==> config.mk <==
export PLATFORM = ihp-sg13g2
export DESIGN_NAME = array_access_sched
export DESIGN_NICKNAME = d
export VERILOG_FILES = /design/src/rtl/array_access_sched_pkg.sv /design/src/rtl/array_access_sched_rr_arbiter2.sv /design/src/rtl/array_access_sched.sv
export SDC_FILE = /design/constraint.sdc
export NUM_CORES = 1
export LEC_CHECK = 0
export BUFFER_PORTS_ARGS = -buffer_cell sg13g2_buf_2
export CAP_MARGIN = 20
export CORE_ASPECT_RATIO = 2
export CORE_MARGIN = 18
export CORE_UTILIZATION = 30
export DETAILED_ROUTE_END_ITERATION = 7
export MAX_ROUTING_LAYER = Metal4
export PLACE_DENSITY = 0.56
export SYNTH_ARGS = -nofsm -noshare
export SYNTH_HDL_FRONTEND = slang
export SYNTH_SLANG_ARGS = --single-unit
==> constraint.sdc <==
create_clock -name CLK -period 2.25 [get_ports CLK]
set_clock_uncertainty 0.05 [all_clocks]
set_input_delay 0.1125 -clock CLK [delete_from_list [all_inputs] [get_ports CLK]]
set_output_delay 0.1125 -clock CLK [all_outputs]
set_load 0.02 [all_outputs]
==> src/rtl/array_access_sched_pkg.sv <==
// Shared types and helpers for the array access scheduler: op codes, FSM states,
// the latched cell index and the reset-time cell contents.
package array_sched_pkg;

    localparam int IDX_W = 8;

    typedef enum logic [1:0] {
        OP_READ  = 2'b00,
        OP_WRITE = 2'b01,
        OP_ADD   = 2'b10,
        OP_RSVD  = 2'b11
    } op_e;

    typedef enum logic [0:0] {
        ST_IDLE = 1'b0,
        ST_RMW  = 1'b1
    } state_t;

    typedef struct packed {
        logic [IDX_W-1:0] plane;
        logic [IDX_W-1:0] row;
        logic [IDX_W-1:0] col;
    } idx_t;

    function automatic int unsigned init_value(input int unsigned p, input int unsigned r,
                                               input int unsigned c, input int unsigned nrow,
                                               input int unsigned ncol);
        return p * nrow * ncol + r * ncol + c;
    endfunction

endpackage

==> src/rtl/array_access_sched_rr_arbiter2.sv <==
// Two-input round-robin arbiter: one-hot grant; on contention the requester
// not granted most recently wins. Priority favours requester 0 after reset.
module rr_arbiter2 (
    input  logic       clk,
    input  logic       rst,
    input  logic [1:0] req,
    input  logic       accept,
    output logic [1:0] grant
);

    logic prio;

    always_comb begin
        grant = req;
        if (req == 2'b11) begin
            grant = prio ? 2'b10 : 2'b01;
        end
    end

    always_ff @(posedge clk) begin
        if (rst) begin
            prio <= 1'b0;
        end else if (accept) begin
            prio <= grant[0];
        end
    end

endmodule

==> src/rtl/array_access_sched.sv <==
// Arbiter/sequencer for a shared NPLANE x NROW x NCOL word array: read, write
// and locked two-cycle add for two requesters, one response pulse per request.
module array_access_sched
    import array_sched_pkg::*;
#(
    parameter  int NPLANE = 3,
    parameter  int NROW   = 2,
    parameter  int NCOL   = 4,
    parameter  int W      = 16,
    localparam int PW     = $clog2(NPLANE),
    localparam int RW     = $clog2(NROW),
    localparam int CW     = $clog2(NCOL)
) (
    input  logic          CLK,
    input  logic          RST,
    input  logic          REQ_VALID [2],
    output logic          REQ_READY [2],
    input  logic [1:0]    REQ_OP    [2],
    input  logic [PW-1:0] REQ_PLANE [2],
    input  logic [RW-1:0] REQ_ROW   [2],
    input  logic [CW-1:0] REQ_COL   [2],
    input  logic [W-1:0]  REQ_DATA  [2],
    output logic          RSP_VALID [2],
    output logic [W-1:0]  RSP_DATA  [2],
    output logic          RSP_ERR   [2],
    output logic          BUSY
);

    localparam int DEPTH = NPLANE * NROW * NCOL;
    localparam int AW    = $clog2(DEPTH);

    logic [W-1:0] mem [DEPTH];

    state_t        state, state_nxt;
    logic [1:0]    req_vec;
    logic [1:0]    grant;
    logic          accept;
    logic          gsel;

    op_e           sel_op;
    logic [PW-1:0] sel_plane;
    logic [RW-1:0] sel_row;
    logic [CW-1:0] sel_col;
    logic [W-1:0]  sel_data;
    logic          sel_err;
    logic [AW-1:0] sel_addr;
    logic [W-1:0]  sel_cell;

    idx_t          rmw_idx;
    logic          rmw_who;
    logic [W-1:0]  rmw_old;
    logic [W-1:0]  rmw_addend;
    logic [AW-1:0] rmw_addr;
    logic [W-1:0]  rmw_sum;

    // Arbitration only runs while idle and out of reset, so READY is gated too.
    assign req_vec = (state == ST_IDLE && !RST) ? {REQ_VALID[1], REQ_VALID[0]} : 2'b00;

    rr_arbiter2 u_arb (
        .clk    (CLK),
        .rst    (RST),
        .req    (req_vec),
        .accept (accept),
        .grant  (grant)
    );

    assign REQ_READY[0] = grant[0];
    assign REQ_READY[1] = grant[1];
    assign BUSY         = (state == ST_RMW);

    always_comb begin
        gsel      = grant[1];
        sel_op    = op_e'(REQ_OP[gsel]);
        sel_plane = REQ_PLANE[gsel];
        sel_row   = REQ_ROW[gsel];
        sel_col   = REQ_COL[gsel];
        sel_data  = REQ_DATA[gsel];
        sel_err   = (sel_op == OP_RSVD) || (int'(sel_plane) >= NPLANE) ||
                    (int'(sel_row) >= NROW) || (int'(sel_col) >= NCOL);
        sel_addr  = AW'(int'(sel_plane) * NROW * NCOL + int'(sel_row) * NCOL + int'(sel_col));
        sel_cell  = '0;
        if (!sel_err) begin
            sel_cell = mem[sel_addr];
        end
        rmw_addr  = AW'(int'(rmw_idx.plane) * NROW * NCOL + int'(rmw_idx.row) * NCOL +
                        int'(rmw_idx.col));
        rmw_sum   = rmw_old + rmw_addend;
    end

    always_comb begin
        state_nxt = state;
        accept    = 1'b0;
        case (state)
            ST_IDLE: begin
                if (grant != 2'b00) begin
                    accept = 1'b1;
                    if (!sel_err && sel_op == OP_ADD) begin
                        state_nxt = ST_RMW;
                    end
                end
            end
            ST_RMW:  state_nxt = ST_IDLE;
            default: state_nxt = ST_IDLE;
        endcase
    end

    always_ff @(posedge CLK) begin
        if (RST) begin
            state <= ST_IDLE;
        end else begin
            state <= state_nxt;
        end
    end

    // Reset has priority over the RMW write, so an add interrupted by RST is dropped.
    always_ff @(posedge CLK) begin
        if (RST) begin
            for (int unsigned p = 0; p < NPLANE; p++) begin
                for (int unsigned r = 0; r < NROW; r++) begin
                    for (int unsigned c = 0; c < NCOL; c++) begin
                        mem[AW'(init_value(p, r, c, NROW, NCOL))] <=
                            W'(init_value(p, r, c, NROW, NCOL));
                    end
                end
            end
            for (int unsigned i = 0; i < 2; i++) begin
                RSP_VALID[i] <= 1'b0;
                RSP_DATA[i]  <= '0;
                RSP_ERR[i]   <= 1'b0;
            end
            rmw_idx    <= '0;
            rmw_who    <= 1'b0;
            rmw_old    <= '0;
            rmw_addend <= '0;
        end else begin
            for (int unsigned i = 0; i < 2; i++) begin
                RSP_VALID[i] <= 1'b0;
                RSP_ERR[i]   <= 1'b0;
            end
            if (accept) begin
                if (sel_err) begin
                    RSP_VALID[gsel] <= 1'b1;
                    RSP_DATA[gsel]  <= '0;
                    RSP_ERR[gsel]   <= 1'b1;
                end else begin
                    case (sel_op)
                        OP_READ: begin
                            RSP_VALID[gsel] <= 1'b1;
                            RSP_DATA[gsel]  <= sel_cell;
                        end
                        OP_WRITE: begin
                            mem[sel_addr]   <= sel_data;
                            RSP_VALID[gsel] <= 1'b1;
                            RSP_DATA[gsel]  <= sel_cell;
                        end
                        OP_ADD: begin
                            rmw_idx.plane <= IDX_W'(sel_plane);
                            rmw_idx.row   <= IDX_W'(sel_row);
                            rmw_idx.col   <= IDX_W'(sel_col);
                            rmw_who       <= gsel;
                            rmw_old       <= sel_cell;
                            rmw_addend    <= sel_data;
                        end
                        default: ;
                    endcase
                end
            end
            if (state == ST_RMW) begin
                mem[rmw_addr]      <= rmw_sum;
                RSP_VALID[rmw_who] <= 1'b1;
                RSP_DATA[rmw_who]  <= rmw_sum;
            end
        end
    end

endmodule

# Word level (Yosys, flattened, before mapping)
# Memories as Yosys holds them, arrays and structs flattened.
# Cells that the tools add are included.
# word_totals
ff_bits	76
ram_bits	384
input_bits	50
output_inout_bits	39
elab_cells	111
mem_count	1
# memory_table
name	words	word_bits	read_ports	rd_ports_with_merged_regs	wr	line_no	text
mem	24	16	1	0	24	array_access_sched.sv:32	logic [W-1:0] mem [DEPTH];
# op_classes
add_sub_neg	5
n_lt_le_gt_ge	5
n_eq_ne	4
mux	60
bitwise_logic	8
n_reduce_logical	14
# op_table
operator	count
32-bit two-way mux	5
16-bit two-way mux	8
32-bit bitwise mux	2
2-bit two-way mux	17
32-bit bitwise AND	1
16-bit demux with 1-bit select	2
32-bit NOT	1
16-bit OR reduction	2
1-bit two-way mux	21
16-bit adder	1
5-bit by 2-bit adder with 5-bit output	2
5-bit by 3-bit adder with 5-bit output	2
5-bit two-way mux	2
2-bit equality test (second input constant)	3
2-bit greater-or-equal comparator (second input constant)	3
1-bit logical AND	4
2-bit by 1-bit < comparator with 1-bit output (second input constant)	2
1-bit NOT with 2-bit output	2
1-bit NOT	3
3-bit AND reduction	1
3-bit OR reduction	1
1-bit demux with 1-bit select	2
2-bit by 1-bit equality test with 1-bit output (second input constant)	1
1-bit zero test	2
other kinds (6)	6

# Longest topological paths before layout
# An unclocked memory read counts as a cell.
# depth
depth_word	20
ltp_mapped	17
depth_no_buf	11

# Modules after synthesis
# A second synthesis with hierarchy kept.
# unflattened
hier_cells	2303
area_unflattened_um2	45138.2
# by_module_without_submodules
module	n_inst	cells_per_inst	area_per_inst_um2	seq_area_each_um2
array_access_sched	1	2294	45016.7	23269.7
rr_arbiter2	1	9	121.6	49.0

# Worst setup path before layout
# No wires, ideal clock.
# synth_path
path_kind	register -> register
start	register state, in the netlist BUSY
end	register RSP_DATA[27] (netlist name)
setup_ns	0.126
arrival_time_ns	1.909
required_time_ns	2.074
slack_ns	0.165
path_stages_with_launch	15
n_path_buf	5
period_less_slack_ns	2.085
path_cell_list	dfrbpq_1 > buf_8 > nand2b_1 > or3_1 > buf_4 > inv_8 > mux2_1 > buf_8 > buf_8 > buf_4 > mux4_1 > mux4_1 > mux2_1 > a221oi_1 > nor3_1
# synth_between
elab_chain_len	20
word_cells_on_any_way	45
cone_classes	add/sub: 2; order compare: 3; eq/ne: 3; mux: 26; bitwise: 4; reduce/logical: 6; memory: 1
# synth_rtl
item	line_no	text
from (decl)	array_access_sched.sv:34	state_t state, state_nxt;
from (signal assigned)	array_access_sched.sv:111	state <= state_nxt;
1-bit NOT	n/a	
1-bit logical AND	array_access_sched.sv:57	assign req_vec = (state == ST_IDLE && !RST) ? {REQ_VALID[1], REQ_VALID[0]} : 2'b00;
2-bit two-way mux	array_access_sched.sv:57	
2-bit equality test	array_access_sched_rr_arbiter2.sv:15	if (req == 2'b11) begin
2-bit two-way mux	array_access_sched_rr_arbiter2.sv:15	
1-bit NOT with 2-bit output (not written as such)	n/a	
1-bit two-way mux (not written as such) or 2-bit two-way mux (tied branches) (3 in a row)	array_access_sched.sv:75, array_access_sched.sv:74	
5-bit by 3-bit adder with 5-bit output	array_access_sched.sv:80	sel_addr = AW'(int'(sel_plane) * NROW * NCOL + int'(sel_row) * NCOL + int'(sel_col));
[... 2 more ...]	n/a	
16-bit two-way mux	array_access_sched.sv:82	if (!sel_err) begin
32-bit bitwise mux	array_access_sched.sv:149, array_access_sched.sv:154	
32-bit two-way mux	n/a	
32-bit two-way mux	array_access_sched.sv:141	if (sel_err) begin
32-bit two-way mux	array_access_sched.sv:140	if (accept) begin
32-bit two-way mux	array_access_sched.sv:117	if (RST) begin
32-bit bitwise mux	array_access_sched.sv:171	RSP_DATA[rmw_who] <= rmw_sum;
32-bit two-way mux (*)	array_access_sched.sv:168	if (state == ST_RMW) begin
to (signal, indexed assignment)	array_access_sched.sv:149	RSP_DATA[gsel] <= sel_cell;
to (signal, indexed assignment)	array_access_sched.sv:154	RSP_DATA[gsel] <= sel_cell;
to (signal, indexed assignment)	array_access_sched.sv:171	
to (decl)	array_access_sched.sv:24	output logic [W-1:0] RSP_DATA [2],
# Every way passes the cells marked *; elsewhere a longest branch is shown, timed or not. The select of a mux whose other input is x is not followed.
# A chain may end at the register's enable or synchronous reset.

# Worst setup path after layout
# layout_path
start	input REQ_VALID[1] (netlist name)
end	register RSP_DATA[31] (netlist name)
# layout_between
elab_chain_len	18
word_cells_on_any_way	43
cone_classes	add/sub: 2; order compare: 3; eq/ne: 3; mux: 26; bitwise: 3; reduce/logical: 5; memory: 1
# layout_rtl
item	line_no	text
from (decl)	array_access_sched.sv:16	input logic REQ_VALID [2],
2-bit two-way mux (*)	array_access_sched.sv:57	
2-bit equality test	array_access_sched_rr_arbiter2.sv:15	
2-bit two-way mux (*)	array_access_sched_rr_arbiter2.sv:15	
1-bit NOT with 2-bit output (not written as such)	n/a	
1-bit two-way mux (not written as such) or 2-bit two-way mux (tied branches) (3 in a row)	array_access_sched.sv:75, array_access_sched.sv:74	
5-bit by 3-bit adder with 5-bit output	array_access_sched.sv:80	
5-bit by 2-bit adder with 5-bit output	array_access_sched.sv:80	
memory 24 x 16 bit	n/a	
16-bit two-way mux	array_access_sched.sv:82	
32-bit bitwise mux	array_access_sched.sv:149, array_access_sched.sv:154	
32-bit two-way mux	n/a	
32-bit two-way mux	array_access_sched.sv:141	
32-bit two-way mux (*)	array_access_sched.sv:140	
32-bit two-way mux (*)	array_access_sched.sv:117	
32-bit bitwise mux	array_access_sched.sv:171	
32-bit two-way mux (*)	array_access_sched.sv:168	
# Marks and branches as above.

==> results.cfg <==
[outcome]
status = complete, but fails checks
violations = max-fanout violations, negative setup slack

[detailed_routing]
vias = 22600
drtAntennaViolNets = 0
viasPerCell = 6.30
wl_um = 125000
firstDrtPassIters = 5
avgRoutedWirePerCell_um = 34.8
drtIter0Drc = 1445
drc_errors = 0

[sta]
rsz0062_at_grt = yes
fmax_mhz = 423
min_period_ps = 2360
fanout_violations = 1
fin_crit_sh_pct = 105
maxSlewHeadroom_pct = 77.7
setup_viol = 102
worstMarginPinSlew_ps = 560
hold_viol = 0
slew_viol_final = 0
setup_ws_ps = -112

[grt]
grt_overflow = 0
grt_max_degree = 17
grt_pass1_wl_um = 179000
antenna_found_initial = 0
first_global_vias = 22100
grt.total_usage_pct = 10.8

[finish]
finish.instance_area_mm2 = 0.0648
antenna_cells = 0
area_growth_syn_to_layout_pct = 26.5
fin_cells = 3586
nets = 3624
drive_gt1_share_pct = 16.4

[power_and_ir_drop]
p_per_area_mw_per_mm2 = 384
power.total_uw = 24900
ir_worst_vdd_uv = 8260
p_leak_uw = 7.00

[logic_synthesis]
yosys-top-cells-count = 532 x dfrbpq_1, 514 x o21ai_1, 314 x nand3b_1
yosysTopAreaCell = dfrbpq_1
yosysTopAreaCellShare_pct = 50.9
synth.top_cells.by_area = dfrbpq_1 51%, o21ai_1 9.1%, mux4_1 8.3%, nand3b_1 7.8%, mux2_1 4.5%
syn_avg_cell_area_um2 = 19.5
ys_warn_count = 1
synth.yosys.seq_area_share_pct = 50.9
synth_seq_cells = 532
yosysMostFrequentCell = dfrbpq_1
synthFlopType = dfrbpq_1
yosysUniqueCellTypes = 39
mappedNetlistArea_mm2 = 0.0513
syn_inst = 2627

[clock_network]
clk_latency_ps = 350
cts_root_buf = buf_16
cts_max_path_buffers = 3
cts_tree = built
ctsHtreeMaxLevel = 4
clock_sinks = 532
cts_buffers = 84
clkTransAtPathRegs_ps = 30

[place]
dp_cells = 3446
place_ws_ps = -256
placed_area_mm2 = 0.0592
port_buffers = 88
place_congestion = 0.546
place_hpwl_um = 97900

[die]
die-area_mm2 = 0.204
die_x_um = 328
design.portCount = 89
die_y_um = 621
initial_core_util_pct = 30.2
rows = 154
floorplan.core_area_mm2 = 0.170
taps = 0

[worst_setup_path]
required_ps = 2390
startpoint_type = input port
critPathKind = in -> reg
arrival_ps = 2510
cp_max_fo = 7
cp-end-kind = register

[flow_run]
maxCapViolCount = 0

[min_path]
min_path_type = in -> reg
kinds of logic (layout without fill, tap and decap cells):
logic type / after synthesis / after routing / share of synthesized area (%)
DFF: 532 / 532 / 50.9
buffers and inverters: 428 / 856 / 8.75
AOI/OAI and AO/OA: 636 / 636 / 11.7
muxes: 238 / 238 / 12.7
other: 1 / 532 / 0.0142
xor gates and xnor gates: 30 / 30 / 0.850
and+or+nand+nor: 762 / 762 / 15.1
power breakdown:
part           internal [uW]  switching [uW]
registers              13100             116
logic                   1190            1100
clock network           6260            3160
placed cells by master (no fill, tap or decap), types with 3 or more instances in the layout:
| cell | n |
|---|---|
| tiehi | 532 |
| dfrbpq_1 | 529 |
| o21ai_1 | 514 |
| nand3b_1 | 314 |
| buf_1 | 239 |
| buf_2 | 188 |
| buf_16 | 126 |
| buf_8 | 125 |
| mux2_1 | 115 |
| nor2_1 | 111 |
| mux4_1 | 111 |
| nand2_1 | 109 |
| buf_4 | 83 |
| inv_1 | 75 |
| nor3_1 | 55 |
| a21oi_1 | 51 |
| nor2b_1 | 37 |
| nand2b_1 | 35 |
| a221oi_1 | 28 |
| a22oi_1 | 22 |
| xnor2_1 | 21 |
| nand3_1 | 20 |
| dlygate4sd3_1 | 18 |
| or2_1 | 17 |
| and2_1 | 16 |
| nor2_2 | 14 |
| a21oi_2 | 13 |
| mux2_2 | 12 |
| xor2_1 | 9 |
| a21o_1 | 7 |
| nand2_2 | 7 |
| and3_1 | 5 |
| nand2b_2 | 4 |
| nor4_2 | 3 |
| nor4_1 | 3 |
| nor3_2 | 3 |
| nand4_1 | 3 |
| dfrbpq_2 | 3 |
registers in the layout (all words and copies together), names as in the netlist:
signal / flops
u_arb.prio: 1
RSP_VALID: 2
RSP_DATA: 32
RSP_ERR: 2
BUSY: 1
rmw_addend: 16
rmw_idx: 5
rmw_old: 16
mem: 456
rmw_who: 1
metal layers:
layer,global-route usage (%),wire (um)
Metal5,-,0
Metal4,0.543,6310
Metal3,9.54,42300
Metal2,22.7,76100
worst paths after layout:
| path | slack, ps | depth (start not counted) | to | from |
|---|---|---|---|---|
| hold reg to reg | 240 | 2 | mem[29][10] | mem[29][10] |
| hold / removal | 80 | 4 | rmw_addend[12] | REQ_DATA[12] |
| setup reg to reg | -80 | 16 | RSP_DATA[31] | BUSY |
| setup / recovery | -110 | 18 | RSP_DATA[31] | REQ_VALID[1] |
worst max-delay path: stages:
cell and delay (ps):
buf_2 60, dlygate4sd3_1 380, nor2b_1 80, or3_1 190, buf_8 110, inv_8 30
buf_1 70, mux2_2 240, buf_2 140, buf_8 110, mux4_1 150, nor2_2 60
nor4_2 110, a21oi_2 60, a221oi_1 210, buf_2 180, nand2_2 50, a221oi_1 160
cell type report:
class	instances	area (um^2)
clock buffers	97	4400
clock inverters	1	10.9
fillers	10400	105000
inverters	76	426
multi-input cells	1666	20900
flip-flops and latches	532	26100
tie cells	532	3860
repair buffers	682	9200
per-stage QoR:
stage / hold slack, ps / utilization (%) / TNS [ps]
floorplan: 207 / - / 0
global placement: 222 / 34.9 / -6310
detailed placement: 228 / 34.9 / -4530
CTS: 1.81 / 38.0 / -7170
global route: 12.0 / 38.2 / -43480
finish: 82.3 / 38.2 / -2760
timing repair:
action                                  in CTS  in global routing
endpoints found under the hold margin        9                  1
hold buffers                                16                  2
setup buffers                               16                 11
resized for setup                           78                 40
endpoints found under the setup margin     184                510
pin swaps                                   21                 20
(Power assumes the default switching activity.)
